**src/rtl/simple_ps_pkg.sv**
```systemverilog
// Shared constants for the OUT-instruction display path: slot bank geometry
// and the active-low hex glyph table for a {g,f,e,d,c,b,a} 7-segment digit.
package simple_ps_pkg;

    localparam int NUM_SLOTS = 8;
    localparam int SLOT_W    = 32;

    localparam logic [6:0] SEG_BLANK = 7'h7F;

    // Index 0 sits at the least significant end, so the list reads F down to 0.
    localparam logic [15:0][6:0] HEX_GLYPH = {
        7'h0E, 7'h06, 7'h21, 7'h46, 7'h03, 7'h08, 7'h10, 7'h00,
        7'h78, 7'h02, 7'h12, 7'h19, 7'h30, 7'h24, 7'h79, 7'h40
    };

    function automatic logic [7:0] digit_enable_n(input logic [2:0] idx);
        return ~(8'b0000_0001 << idx);
    endfunction

endpackage

```
**src/rtl/hex_to_seg7.sv**
```systemverilog
// Combinational nibble-to-glyph decoder for one active-low 7-segment digit.
module hex_to_seg7
    import simple_ps_pkg::*;
(
    input  logic [3:0] nibble_i,
    output logic [6:0] seg_n_o
);

    // Table lookup of the glyph for the selected nibble.
    always_comb begin
        seg_n_o = HEX_GLYPH[nibble_i];
    end

endmodule

```
**src/rtl/out_display_unit.sv**
```systemverilog
// Captures OUT-instruction values into an 8-slot bank and scans one slot,
// chosen per frame by the switches, onto an 8-digit active-low display.
module out_display_unit
    import simple_ps_pkg::*;
#(
    parameter int unsigned SCAN_DIV   = 50000,
    parameter int unsigned NUM_DIGITS = 8
) (
    input  logic        clock,
    input  logic        reset_n,
    input  logic [15:0] outval1,
    input  logic [15:0] outval2,
    input  logic [2:0]  outsel,
    input  logic        outdisplay,
    input  logic        freeze,
    input  logic [2:0]  disp_sel,
    output logic [6:0]  seg_n,
    output logic        dp_n,
    output logic [7:0]  an_n,
    output logic [7:0]  slot_valid,
    output logic [15:0] cap_count
);

    localparam logic [19:0] PRE_LAST   = 20'(SCAN_DIV - 1);
    localparam logic [2:0]  LAST_DIGIT = 3'(NUM_DIGITS - 1);
    localparam logic [2:0]  DP_DIGIT   = 3'd4;

    logic [SLOT_W-1:0] slot_q [NUM_SLOTS];
    logic [7:0]        valid_q, valid_d;
    logic [15:0]       cap_q, cap_d;
    logic [19:0]       pre_q, pre_d;
    logic [2:0]        idx_q, idx_d;
    logic [2:0]        sel_q, sel_d;
    logic [7:0]        an_q, an_d;
    logic [6:0]        seg_q, seg_d;
    logic              dp_q, dp_d;

    logic              capture_s;
    logic [SLOT_W-1:0] cur_slot_s;
    logic              cur_valid_s;
    logic [3:0]        nibble_s;
    logic [6:0]        glyph_s;

    // Next-state for capture bookkeeping, prescaler and digit/frame scan.
    always_comb begin
        capture_s = outdisplay & ~freeze;
        valid_d   = valid_q;
        cap_d     = cap_q;
        if (capture_s) begin
            valid_d = valid_q | (8'b0000_0001 << outsel);
            cap_d   = cap_q + 16'd1;
        end else begin
            valid_d = valid_q;
            cap_d   = cap_q;
        end

        idx_d = idx_q;
        sel_d = sel_q;
        if (pre_q == PRE_LAST) begin
            pre_d = 20'd0;
            if (idx_q == LAST_DIGIT) begin
                // A new frame latches the switches so no frame mixes two slots.
                idx_d = 3'd0;
                sel_d = disp_sel;
            end else begin
                idx_d = idx_q + 3'd1;
            end
        end else begin
            pre_d = pre_q + 20'd1;
        end
    end

    // Select the nibble of the displayed slot for the current digit.
    always_comb begin
        cur_slot_s  = slot_q[sel_q];
        cur_valid_s = valid_q[sel_q];
        nibble_s    = cur_slot_s[{idx_q, 2'b00} +: 4];
    end

    hex_to_seg7 u_hex_to_seg7 (
        .nibble_i (nibble_s),
        .seg_n_o  (glyph_s)
    );

    // Next values for the registered pin drivers.
    always_comb begin
        an_d = digit_enable_n(idx_q);
        if (cur_valid_s) begin
            seg_d = glyph_s;
            dp_d  = (idx_q != DP_DIGIT);
        end else begin
            seg_d = SEG_BLANK;
            dp_d  = 1'b1;
        end
    end

    // Slot bank write port.
    always_ff @(posedge clock or negedge reset_n) begin
        if (!reset_n) begin
            for (int i = 0; i < NUM_SLOTS; i++) begin
                slot_q[i] <= '0;
            end
        end else if (capture_s) begin
            slot_q[outsel] <= {outval1, outval2};
        end
    end

    // Control state and output registers.
    always_ff @(posedge clock or negedge reset_n) begin
        if (!reset_n) begin
            valid_q <= 8'h00;
            cap_q   <= 16'h0000;
            pre_q   <= 20'd0;
            idx_q   <= 3'd0;
            sel_q   <= 3'd0;
            an_q    <= 8'hFF;
            seg_q   <= SEG_BLANK;
            dp_q    <= 1'b1;
        end else begin
            valid_q <= valid_d;
            cap_q   <= cap_d;
            pre_q   <= pre_d;
            idx_q   <= idx_d;
            sel_q   <= sel_d;
            an_q    <= an_d;
            seg_q   <= seg_d;
            dp_q    <= dp_d;
        end
    end

    assign an_n       = an_q;
    assign seg_n      = seg_q;
    assign dp_n       = dp_q;
    assign slot_valid = valid_q;
    assign cap_count  = cap_q;

endmodule

```
**config.mk**
```make
export PLATFORM = ihp-sg13g2
export DESIGN_NAME = out_display_unit
export DESIGN_NICKNAME = d
export VERILOG_FILES = /design/src/rtl/simple_ps_pkg.sv /design/src/rtl/hex_to_seg7.sv /design/src/rtl/out_display_unit.sv
export SDC_FILE = /design/constraint.sdc
export NUM_CORES = 1
export LEC_CHECK = 0
export BUFFER_PORTS_ARGS = -buffer_cell sg13g2_buf_4
export CORE_ASPECT_RATIO = 1.5
export CORE_MARGIN = 35
export CORE_UTILIZATION = 54
export CTS_CLUSTER_DIAMETER = 120
export CTS_CLUSTER_SIZE = 8
export DETAILED_ROUTE_END_ITERATION = 10
export PLACE_DENSITY = 0.85
export SYNTH_ARGS = -nofsm -noshare
export SYNTH_HDL_FRONTEND = slang
export SYNTH_SLANG_ARGS = --single-unit
```
**constraint.sdc**
```tcl
create_clock -name clock -period 1.7 [get_ports clock]
set_clock_uncertainty 0.15 [all_clocks]
set_input_delay 0.085 -clock clock [delete_from_list [all_inputs] [get_ports clock]]
set_output_delay 0.085 -clock clock [all_outputs]
set_load 0.005 [all_outputs]
```
==> results.sh, run 1 <==
export IMPL_status="finished, violations left"
export IMPL_violations="setup timing"
export IMPL_synth_area_leader_cell="dfrbpq_1"
export IMPL_wirelength_microns=50370
export IMPL_cts_sinks=322
export IMPL_track_usage_pct=7.429
export IMPL_core_area_sq_um=48950
export IMPL_fin_nets=1401
export IMPL_route_detailed_drc=0
export IMPL_grt_pass1_wl_microns=75790
export IMPL_cp_max_fo=4
export IMPL_layout_setup_ws_ps=-208.5
export IMPL_synthCells=1067
export IMPL_fin_crit_sh_pct=112.3
export IMPL_drive_gt1_share_pct=18.24
export IMPL_rows=71
export IMPL_drv_fanout=0
export IMPL_hold_viol=0
export IMPL_yosysMostFrequentCell="dfrbpq_1"
export IMPL_p_clk_share_pct=31.1
export IMPL_cp_required_ps=1740
export IMPL_dr_pass1_iters=4
export IMPL_ant_nets=0
export IMPL_cp_slowest_cell="a221oi_1"
export IMPL_synth_main_ff_cell="dfrbpq_1"
export IMPL_p_sw_w=0.003573
export IMPL_gp_congestion=0.5020
export IMPL_critical_path_endpoint_type="register"
export IMPL_setup_viol=7
export IMPL_wl_metal3_microns=20240
export IMPL_cp_slowest_stage_delay_ps=270
export IMPL_numPortBuffers=81
export IMPL_power_w=0.02180
export IMPL_cts_tree="built"
export IMPL_clockBufferDepth=3
export IMPL_antenna_found_initial=0
export IMPL_max_freq_mhz=524.0
export IMPL_path_class="reg -> reg"
export IMPL_synth_top_area_share_pct=58.32
export IMPL_clock_latency_ps=320
export IMPL_clk_pin_slew_ps=30
export IMPL_maxSlewViolCount=0
export IMPL_area_delta_synth_final_pct=21.30
export IMPL_routedWlPerCell_microns=36.90
export IMPL_start_util_pct=55.26
export IMPL_first_global_vias=10014
export IMPL_diodes=0
export IMPL_synth_warnings=1
export IMPL_fin_crit_ps=1908
export IMPL_fin_cells=1365
export IMPL_power_frac_comb_pct=10.2
export IMPL_netlist_area_sq_um=27050
export IMPL_wl_metal4_microns=1578
export IMPL_min_path_type="in -> reg"
export IMPL_dpl_cell_area_sq_um=29340
export IMPL_dp_cells=1251
export IMPL_rsz0062_at_grt="true"
export IMPL_root_buffer="buf_8"
export IMPL_dp_hpwl_microns=36930
export IMPL_grt_overflow=0
export IMPL_dp_slack_ps=-320.3
export IMPL_crit_arrival_ps=1950
export IMPL_yosysUniqueCellTypes=33
export IMPL_numCtsBuffers=50
export IMPL_num_io_pins=82
export IMPL_seq_power_share_pct=58.7
export IMPL_p_sw_share_pct=16.39
export IMPL_power_leakage_nw=1335
export IMPL_synth_seq_cells=322
export IMPL_fillers=1932
export IMPL_ir_drop_uv=11330
export IMPL_crit_path_cell_trace="buf_8 > mux4_1 > mux2_1 > a22oi_1 > nand4_1 > a221oi_1 > buf_2 > a21o_1 > a221oi_1"
export IMPL_ys_seq_area_share_pct=58.32
export IMPL_max_slew_margin_pct=86.56
export IMPL_viasPerCell=7.079
export IMPL_die_x_microns=252.7
export IMPL_design_area_sq_um=32810
export IMPL_path_common_cell="a221oi_1"
export IMPL_tap_cells=0
export IMPL_top_layer="Metal4"
export IMPL_synthTopCellsByArea="dfrbpq_1, mux2_1, mux4_1"
export IMPL_power_density_nw_per_um2=664.3
export IMPL_synth_common_cells="dfrbpq_1, mux2_1, buf_1"
export IMPL_maxCapViolations=0
export IMPL_num_vias=9663
export IMPL_cts_max_level=3
export IMPL_dieArea_sq_um=86970
export IMPL_crit_path_start_kind="register"
export IMPL_p_int_w=0.01822
export IMPL_tightest_slew_ps=337.0
export IMPL_synth_area_per_cell_sq_um=25.35
export IMPL_syn_nets=1109
export IMPL_drt_iter0_drc=475
export IMPL_dieHeight_microns=344.1
export IMPL_grt_max_degree=9
export IMPL_metal2Wirelength_microns=28560
## cells in the final DEF (no fill, tap or decap), types with 4 or more instances in the layout
cell	n
nor2_1	18
nor2b_1	5
nand2_1	46
buf_16	52
o21ai_1	6
nand3_1	20
and4_1	6
and2_2	5
dlygate4sd3_1	42
mux4_1	57
nand2_2	4
a22oi_1	9
buf_4	92
buf_2	38
xnor2_1	23
nor2b_2	4
or2_1	10
dfrbpq_1	320
and2_1	13
buf_8	44
nand2b_1	29
xor2_1	13
inv_1	23
buf_1	140
and3_1	5
mux2_1	283
nand4_1	21
a221oi_1	7
nor4_1	4
nor3_1	8
## critical path, delay by kind of cell (launching register included)
| family | cells | cell delay (ps) |
|---|---|---|
| muxes | 2 | 350 |
| AOI/OAI and AO/OA | 4 | 580 |
| DFF | 1 | 240 |
| buffers and inverters | 2 | 260 |
| and+or+nand+nor | 1 | 190 |
## registers in the layout, summed over array words and instances (netlist names)
| name | cells |
|---|---|
| an_n | 8 |
| pre_q | 20 |
| seg_n | 7 |
| cap_count | 16 |
| slot_valid | 8 |
| slot_q | 256 |
| sel_q | 3 |
| idx_q | 3 |
| dp_n | 1 |
## area by class of cell
| type | instances | area [sq um] | area share [%] |
|---|---|---|---|
| flip-flops and latches | 322 | 15780 | 48.09 |
| inverters | 23 | 125.2 | 0.3816 |
| repair buffers | 350 | 4344 | 13.24 |
| multi-input cells | 612 | 10130 | 30.87 |
| clock buffers | 58 | 2435 | 7.421 |
## final timing paths
path,startpoint,end,slack [ps],depth (start not counted)
setup / recovery,sel_q[1]$_DFFE_PN0P_,seg_n[1]$_DFF_PN1_,-210,9
hold / removal,outsel[0],slot_q[252]$_DFFE_PN0P_,40,4
setup reg to reg,sel_q[1]$_DFFE_PN0P_,seg_n[1]$_DFF_PN1_,-210,9
hold reg to reg,pre_q[13]$_DFF_PN0_,pre_q[13]$_DFF_PN0_,130,1
max in group asynchronous,reset_n,cap_count[13]$_DFFE_PN0P_,550,5
min in group asynchronous,reset_n,slot_q[184]$_DFFE_PN0P_,220,2
## repair_timing
action / in CTS / in global routing
gates cloned: 0 / 0
hold buffers: 40 / 2
resized for setup: 23 / 23
endpoints found under the setup margin: 9 / 15
pin swaps: 11 / 29
setup buffers: 2 / 13
hold endpoints to repair: 266 / 2
## through the flow
step | hold WS [ps] | utilization [%] | TNS, ps
after floorplan | 30.57 | - | -61.97
after global placement | 120.7 | 59.94 | -1411
after detailed placement | 122.8 | 59.94 | -1787
after CTS | 0.3346 | 66.49 | -1016
after global routing | 12.15 | 67.03 | -1878
final | 38.84 | 67.03 | -1323
## cells by family (layout without fill, tap and decap cells)
| kind of cell | after synthesis | in the layout | share of synthesized area (%) |
|---|---|---|---|
| buffers and inverters | 133 | 431 | 4.427 |
| AO/OA/AOI/OAI | 28 | 28 | 1.179 |
| XOR/XNOR | 36 | 36 | 1.932 |
| multiplexers | 342 | 342 | 27.15 |
| AND/OR/NAND/NOR | 206 | 206 | 6.996 |
| flip-flops | 322 | 322 | 58.32 |
## power by group through the flow
stage          Clock [W]  Sequential (W)  Combinational, W
6_report         0.00677          0.0128           0.00222
5_1_grt          0.00705          0.0129           0.00240
4_1_cts          0.00679          0.0128           0.00220
3_5_place_dp           0          0.0129           0.00210
3_3_place_gp           0          0.0128           0.00203
2_1_floorplan          0          0.0126           0.00142
## layer usage
metal   vias to the layer above  global-route usage [%]
Metal3                      252                   10.60
Metal2                     4685                   20.18
Metal1                     4726                       -
Metal4                        0                       0
Metal5                        -                       0
(Power assumes the default switching activity.)
==> run 2: changes to the inputs <==
--- a/config.mk
+++ b/config.mk
@@ -5,14 +5,15 @@
 export SDC_FILE = /design/constraint.sdc
 export NUM_CORES = 1
 export LEC_CHECK = 0
+export ABC_AREA = 1
 export BUFFER_PORTS_ARGS = -buffer_cell sg13g2_buf_4
 export CORE_ASPECT_RATIO = 1.5
 export CORE_MARGIN = 35
-export CORE_UTILIZATION = 54
+export CORE_UTILIZATION = 55
 export CTS_CLUSTER_DIAMETER = 120
 export CTS_CLUSTER_SIZE = 8
 export DETAILED_ROUTE_END_ITERATION = 10
-export PLACE_DENSITY = 0.85
+export PLACE_DENSITY = 0.86
 export SYNTH_ARGS = -nofsm -noshare
 export SYNTH_HDL_FRONTEND = slang
 export SYNTH_SLANG_ARGS = --single-unit
==> run 2 against run 1 <==
The run still ends with setup timing unresolved. Cell count is 65% higher. Synthesized area is 4.5% higher. Wire length is 34% higher. Register-to-register slack better by 50 ps. Worst hold slack better by 89 ps. Die area is 2.0% higher. Global-route usage is 2.2 points higher. Count of clock-buffer cells in the layout stayed put. Critical path depth is 8 higher. Via count is 55% higher.
==> results.sh, run 2 <==
export IMPL_synth_comb_area_leader="simple AND/OR/NAND/NOR gates"
export IMPL_grt_pass1_wl_microns=101200
export IMPL_dieArea_sq_um=88680
export IMPL_multiInputGateArea_sq_um=10880
export IMPL_yosysUniqueCellTypes=29
export IMPL_cts_max_level=3
export IMPL_hold_viol=0
export IMPL_area_delta_synth_final_pct=26.51
export IMPL_synth_area_mux_share_pct=0
export IMPL_layout_commonest_cell="nand2_1"
export IMPL_routedWlPerCell_microns=29.89
export IMPL_clockBufferDepth=3
export IMPL_hold_slack_ps=127.4
export IMPL_yosysMostFrequentCell="nand2_1"
export IMPL_fillers=2044
export IMPL_track_usage_pct=9.647
export IMPL_min_path_type="reg -> reg"
export IMPL_synth_common_cells="nand2_1, dfrbpq_1, o21ai_1"
export IMPL_p_int_w=0.01779
export IMPL_num_io_pins=82
export IMPL_design_area_sq_um=35760
export IMPL_crit_path_start_kind="register"
export IMPL_rsz0062_at_grt="true"
export IMPL_violations="setup timing"
export IMPL_largest_register="slot_q"
export IMPL_cp_top_family="simple AND/OR/NAND/NOR gates"
export IMPL_fin_setup_tns_ps=-891.6
export IMPL_cts_sinks=322
export IMPL_synthCells=1842
export IMPL_drive_gt1_share_pct=14.86
export IMPL_diodes=0
export IMPL_grt_max_degree=9
export IMPL_synth_warnings=1
export IMPL_path_common_cell="nand2_1"
export IMPL_rrSetupSlack_ps=-160
export IMPL_drt_iter0_drc=1313
export IMPL_layout_area_seq_sq_um=15780
export IMPL_crit_path_cell_trace="buf_16 > buf_8 > buf_16 > a21oi_2 > nand2_1 > nand3_1 > nand3_1 > buf_4 > nand2_1 > nor2b_1 > nand2_1 > nand2_2 > nor2_2 > buf_1 > a21oi_2 > nand2_1 > nor2_1"
export IMPL_p_sw_w=0.004090
export IMPL_max_freq_mhz=537.1
export IMPL_clk_pin_slew_ps=30
export IMPL_numPortBuffers=81
export IMPL_cp_buffers_inverters=5
export IMPL_power_frac_comb_pct=11.9
export IMPL_netlist_area_sq_um=28260
export IMPL_power_leakage_nw=1243
export IMPL_viasPerCell=6.635
export IMPL_dpl_cell_area_sq_um=31790
export IMPL_dp_hpwl_microns=48040
export IMPL_synth_simple_area_share_pct=25.72
export IMPL_syn_nets=1884
export IMPL_numCtsBuffers=50
export IMPL_cp_max_fo=8
export IMPL_cp_slowest_stage_delay_ps=260
export IMPL_p_sw_share_pct=18.69
export IMPL_wirelength_microns=67380
export IMPL_path_class="reg -> reg"
export IMPL_cp_slowest_cell="dfrbpq_2"
export IMPL_synth_main_ff_cell="dfrbpq_1"
export IMPL_clock_latency_ps=330
export IMPL_crit_arrival_ps=1910
export IMPL_ant_nets=0
export IMPL_die_x_microns=255.1
export IMPL_start_util_pct=56.19
export IMPL_dr_pass1_iters=4
export IMPL_synth_xor_xnor_area_share_pct=1.284
export IMPL_synthTopCellsByArea="dfrbpq_1, nand2_1, o21ai_1"
export IMPL_layout_setup_ws_ps=-161.8
export IMPL_root_buffer="buf_8"
export IMPL_ir_drop_uv=19210
export IMPL_power_w=0.02188
export IMPL_grt_overflow=0
export IMPL_fin_crit_ps=1862
export IMPL_route_detailed_drc=0
export IMPL_setup_viol=7
export IMPL_num_vias=14955
export IMPL_ys_seq_area_share_pct=55.81
export IMPL_cts_tree="built"
export IMPL_synth_area_per_cell_sq_um=15.34
export IMPL_max_slew_margin_pct=86.85
export IMPL_power_density_nw_per_um2=612.0
export IMPL_synth_top_area_share_pct=55.81
export IMPL_synth_seq_cells=322
export IMPL_dieHeight_microns=347.6
export IMPL_largest_reg_flops=256
export IMPL_first_global_vias=14110
export IMPL_fin_crit_sh_pct=109.5
export IMPL_synth_area_leader_cell="dfrbpq_1"
export IMPL_tightest_slew_ps=329.6
export IMPL_drv_fanout=0
export IMPL_rows=72
export IMPL_core_area_sq_um=50300
export IMPL_maxSlewViolCount=0
export IMPL_antenna_found_initial=0
export IMPL_synth_compound_area_share_pct=10.75
export IMPL_fin_nets=2290
export IMPL_maxCapViolations=0
export IMPL_seq_power_share_pct=57.1
export IMPL_tap_cells=0
export IMPL_final_cell_mix="nand2_1, dfrbpq_1, o21ai_1, buf_1, inv_1"
export IMPL_p_clk_share_pct=31.1
export IMPL_cp_required_ps=1750
export IMPL_critical_path_endpoint_type="register"
export IMPL_gp_congestion=0.5096
export IMPL_status="finished, violations left"
[run 2: repair_timing]
item | CTS | global route
setup buffers | 17 | 13
resized for setup | 76 | 31
setup endpoints to repair | 8 | 16
pin swaps | 33 | 26
hold buffers | 42 | 0
hold endpoints to repair | 276 | 0
[run 2: cells by family (layout without fill, tap and decap cells)]
group / after synthesis / count (layout)
and+or+nand+nor: 884 / 884
AOI/OAI and AO/OA: 334 / 334
DFF: 322 / 322
buffers and inverters: 277 / 689
xor gates and xnor gates: 25 / 25
[run 2: area by class of cell]
class,count,share of cell area [%]
clock buffers,58,6.810
repair buffers,469,16.11
multi-input cells,1243,30.44
inverters,162,2.512
flip-flops and latches,322,44.13
[run 2: worst paths after layout]
check                                     start                     end  depth (start not counted)
max in group asynchronous               reset_n  slot_q[53]$_DFFE_PN0P_                          5
min                          pre_q[1]$_DFF_PN0_      pre_q[1]$_DFF_PN0_                          1
max reg2reg                sel_q[2]$_DFFE_PN0P_      seg_n[3]$_DFF_PN1_                         17
max                        sel_q[2]$_DFFE_PN0P_      seg_n[3]$_DFF_PN1_                         17
min in group asynchronous               reset_n  slot_q[35]$_DFFE_PN0P_                          2
min reg2reg                  pre_q[1]$_DFF_PN0_      pre_q[1]$_DFF_PN0_                          1
[run 2: power groups by stage]
stage | sequential [W] | combinational, W | clock, W
after floorplan | 0.0123 | 0.00143 | 0
after global placement | 0.0125 | 0.00217 | 0
after detailed placement | 0.0125 | 0.00230 | 0
after CTS | 0.0125 | 0.00249 | 0.00679
after global routing | 0.0126 | 0.00284 | 0.00706
final | 0.0125 | 0.00260 | 0.00680
[run 2: routing by layer]
| layer | track usage, % | wire, microns |
|---|---|---|
| Metal5 | 0 | 37 |
| Metal4 | 1.290 | 8160 |
| Metal2 | 26.78 | 35230 |
| Metal3 | 12.12 | 23960 |
[run 2: per-stage QoR]
stage	setup slack, ps	cells	util (%)
2_1_floorplan	106.2	1842	-
3_3_place_gp	-87.88	2120	63.10
3_5_place_dp	-468.4	2128	63.21
4_1_cts	-56.73	2242	70.52
5_1_grt	-267.0	2254	71.09
6_report	-161.8	2254	71.09
[run 2: worst register-to-register path: stages (launching register included)]
cell and delay (ps):
dfrbpq_2 260, buf_16 110, buf_8 90, buf_16 80
a21oi_2 70, nand2_1 70, nand3_1 100, nand3_1 60
buf_4 100, nand2_1 50, nor2b_1 90, nand2_1 90
nand2_2 100, nor2_2 70, buf_1 80, a21oi_2 60
nand2_1 70, nor2_1 60
==> run 3: changes to the inputs <==
--- a/config.mk
+++ b/config.mk
@@ -9,11 +9,12 @@
 export BUFFER_PORTS_ARGS = -buffer_cell sg13g2_buf_4
 export CORE_ASPECT_RATIO = 1.5
 export CORE_MARGIN = 35
-export CORE_UTILIZATION = 55
+export CORE_UTILIZATION = 54
 export CTS_CLUSTER_DIAMETER = 120
 export CTS_CLUSTER_SIZE = 8
 export DETAILED_ROUTE_END_ITERATION = 10
-export PLACE_DENSITY = 0.86
+export PLACE_DENSITY = 0.85
 export SYNTH_ARGS = -nofsm -noshare
 export SYNTH_HDL_FRONTEND = slang
+export SYNTH_HIERARCHICAL = 1
 export SYNTH_SLANG_ARGS = --single-unit
==> constraint.sdc (replaced) <==
create_clock -name clock -period 1.5 [get_ports clock]
set_clock_uncertainty 0.15 [all_clocks]
set_input_delay 0.075 -clock clock [delete_from_list [all_inputs] [get_ports clock]]
set_output_delay 0.075 -clock clock [all_outputs]
set_load 0.005 [all_outputs]
==> run 3 against run 2 <==
The flow still finishes with violations (setup timing). Cell area down 1.7%. Highest routed layer unchanged. Setup slack worse by 470 ps. Flip-flop and latch count unchanged. Critical endpoint is now seg_n[1]$_DFF_PN1_. Worst hold slack better by 8.3 ps. Largest cell class unchanged. Cell count down 3.9%. Clock power up 14%. Synthesized cell count down 7.6%.
==> results.sh, run 3 <==
export IMPL_dieArea_sq_um=87670
export IMPL_drt_iter0_drc=1362
export IMPL_final_cell_mix="o21ai_1, dfrbpq_1, buf_1, nand2_1, inv_1"
export IMPL_track_usage_pct=9.646
export IMPL_antenna_found_initial=0
export IMPL_max_freq_mhz=468.1
export IMPL_layout_setup_ws_ps=-636.5
export IMPL_area_delta_synth_final_pct=28.57
export IMPL_synth_seq_cells=322
export IMPL_min_path_type="reg -> reg"
export IMPL_crit_arrival_ps=2190
export IMPL_maxCapViolations=0
export IMPL_setup_viol=10
export IMPL_fin_nets=2201
export IMPL_cp_max_fo=7
export IMPL_synth_main_ff_cell="dfrbpq_1"
export IMPL_grt_pass1_wl_microns=99370
export IMPL_wl_metal4_microns=9845
export IMPL_routedWlPerCell_microns=31.79
export IMPL_root_buffer="buf_8"
export IMPL_clk_pin_slew_ps=30
export IMPL_grt_max_degree=9
export IMPL_synth_area_leader_cell="dfrbpq_1"
export IMPL_num_io_pins=82
export IMPL_violations="setup timing"
export IMPL_fillers=2017
export IMPL_path_class="reg -> reg"
export IMPL_layout_commonest_cell="o21ai_1"
export IMPL_synthCells=1702
export IMPL_metal2Wirelength_microns=34670
export IMPL_dp_hpwl_microns=47650
export IMPL_power_leakage_nw=1256
export IMPL_numPortBuffers=81
export IMPL_rsz0062_at_grt="true"
export IMPL_route_detailed_drc=0
export IMPL_hold_viol=0
export IMPL_tap_cells=0
export IMPL_wirelength_microns=68830
export IMPL_rows=72
export IMPL_yosysUniqueCellTypes=30
export IMPL_largest_reg_flops=256
export IMPL_fin_cells=2165
export IMPL_tightest_slew_ps=288.5
export IMPL_cts_tree="built"
export IMPL_clock_latency_ps=330
export IMPL_power_w=0.02493
export IMPL_diodes=0
export IMPL_ant_nets=0
export IMPL_numCtsBuffers=50
export IMPL_synthTopCellsByArea="dfrbpq_1, o21ai_1, nand2_1"
export IMPL_largest_register="slot_q"
export IMPL_critical_path_endpoint_type="register"
export IMPL_synth_common_cells="o21ai_1, dfrbpq_1, nand2_1"
export IMPL_fin_crit_sh_pct=142.4
export IMPL_status="finished, violations left"
export IMPL_synth_warnings=4
export IMPL_wl_metal3_microns=24230
export IMPL_cp_required_ps=1550
export IMPL_dp_cells=2031
export IMPL_clockBufferDepth=3
export IMPL_netlist_area_sq_um=27330
export IMPL_dieHeight_microns=345.6
export IMPL_start_util_pct=54.77
export IMPL_dp_slack_ps=-532.3
export IMPL_gp_congestion=0.5453
export IMPL_fin_crit_ps=2136
export IMPL_syn_nets=1744
export IMPL_viasPerCell=7.011
export IMPL_cts_max_level=3
export IMPL_ir_drop_uv=17090
export IMPL_power_density_nw_per_um2=709.4
export IMPL_max_slew_margin_pct=88.49
export IMPL_yosysMostFrequentCell="o21ai_1"
export IMPL_crit_path_start_kind="register"
export IMPL_drv_fanout=0
export IMPL_synth_area_per_cell_sq_um=16.06
export IMPL_grt_overflow=0
export IMPL_first_global_vias=13722
export IMPL_die_x_microns=253.7
export IMPL_ys_seq_area_share_pct=57.71
export IMPL_core_area_sq_um=49900
export IMPL_synth_top_area_share_pct=57.71
export IMPL_cts_sinks=322
export IMPL_drive_gt1_share_pct=15.61
export IMPL_dr_pass1_iters=5
export IMPL_maxSlewViolCount=0
export IMPL_num_vias=15179
## run 3: changes by cell type in the layout (fill, tap and decap cells not counted), sizes merged, moves of 12 or more
cell,delta
nand2b,-42
a21oi,+37
o21ai,+85
nor2,-36
inv,-12
buf,+52
mux2,+15
nand2,-102
nor2b,-31
a22oi,+20
nand3b,-21
nand3,-61
## run 3: path summary, 6_finish.rpt
kind / start / endpoint / slack (ps) / cells past startpoint
worst max register to register: sel_q[2]$_DFFE_PN0P_ / seg_n[1]$_DFF_PN1_ / -640 / 17
worst max-delay path: sel_q[2]$_DFFE_PN0P_ / seg_n[1]$_DFF_PN1_ / -640 / 17
worst min register to register: slot_q[104]$_DFFE_PN0P_ / slot_q[104]$_DFFE_PN0P_ / 140 / 2
min in group asynchronous: reset_n / slot_q[187]$_DFFE_PN0P_ / 340 / 3
max in group asynchronous: reset_n / slot_q[120]$_DFFE_PN0P_ / 360 / 5
worst min-delay path: slot_q[104]$_DFFE_PN0P_ / slot_q[104]$_DFFE_PN0P_ / 140 / 2
## run 3: worst max-delay path: stages, from the launching register on
cell      delay [ps]
dfrbpq_2         190
buf_8            100
inv_16            40
buf_2             80
buf_8             90
buf_1             70
a21oi_1           80
o21ai_1           70
o21ai_1           80
o21ai_1          110
a21oi_1          160
nor4_2           100
nor2_2           160
inv_4             70
nand2_2           60
nand3_1          180
nor2b_2          150
nor2_2            60
## run 3: layer usage
| metal | track usage, % | part of all wire (%) | vias to the layer above |
|---|---|---|---|
| Metal5 | 0 | 0.12 | - |
| Metal4 | 1.922 | 14 | 17 |
| Metal3 | 11.95 | 35 | 1211 |
| Metal2 | 26.54 | 50 | 7114 |
| Metal1 | - | - | 6837 |
## run 3: stage by stage
step	utilization (%)	area, sq um	TNS, ps	hold WS, ps
after detailed placement	62.71	31290	-3347	95.83
final	70.42	35140	-4094	135.7
after global routing	70.42	35140	-5139	99.86
after floorplan	-	27810	-128.6	22.01
after CTS	69.39	34630	-2914	109.8
after global placement	62.71	31290	-2716	94.01
## run 3: logic make-up after synthesis
group / synth area share (%)
and+or+nand+nor: 18.08
buffers and inverters: 6.293
DFF: 57.71
AOI/OAI and AO/OA: 15.86
xor gates and xnor gates: 1.062
muxes: 0.9957
## run 3: where the power goes
part | switching, W | total (W) | internal, W
combinational | 0.00161 | 0.00300 | 0.00139
sequential | 0.000597 | 0.0142 | 0.0136
clock | 0.00259 | 0.00775 | 0.00516
## run 3: timing repair
action | in CTS | in global routing
hold endpoints to repair | 270 | 0
endpoints found under the setup margin | 11 | 50
hold buffers | 42 | 0
setup buffers | 7 | 30
pin swaps | 16 | 37
resized for setup | 20 | 62
## run 3: layout make-up
type	instances	area, sq um	share of cell area (%)
multi-input combinational	1115	10040	28.58
timing repair buffer	520	5993	17.05
clock buffer	58	2435	6.929
sequential	322	15790	44.93
inverter	150	883.6	2.514
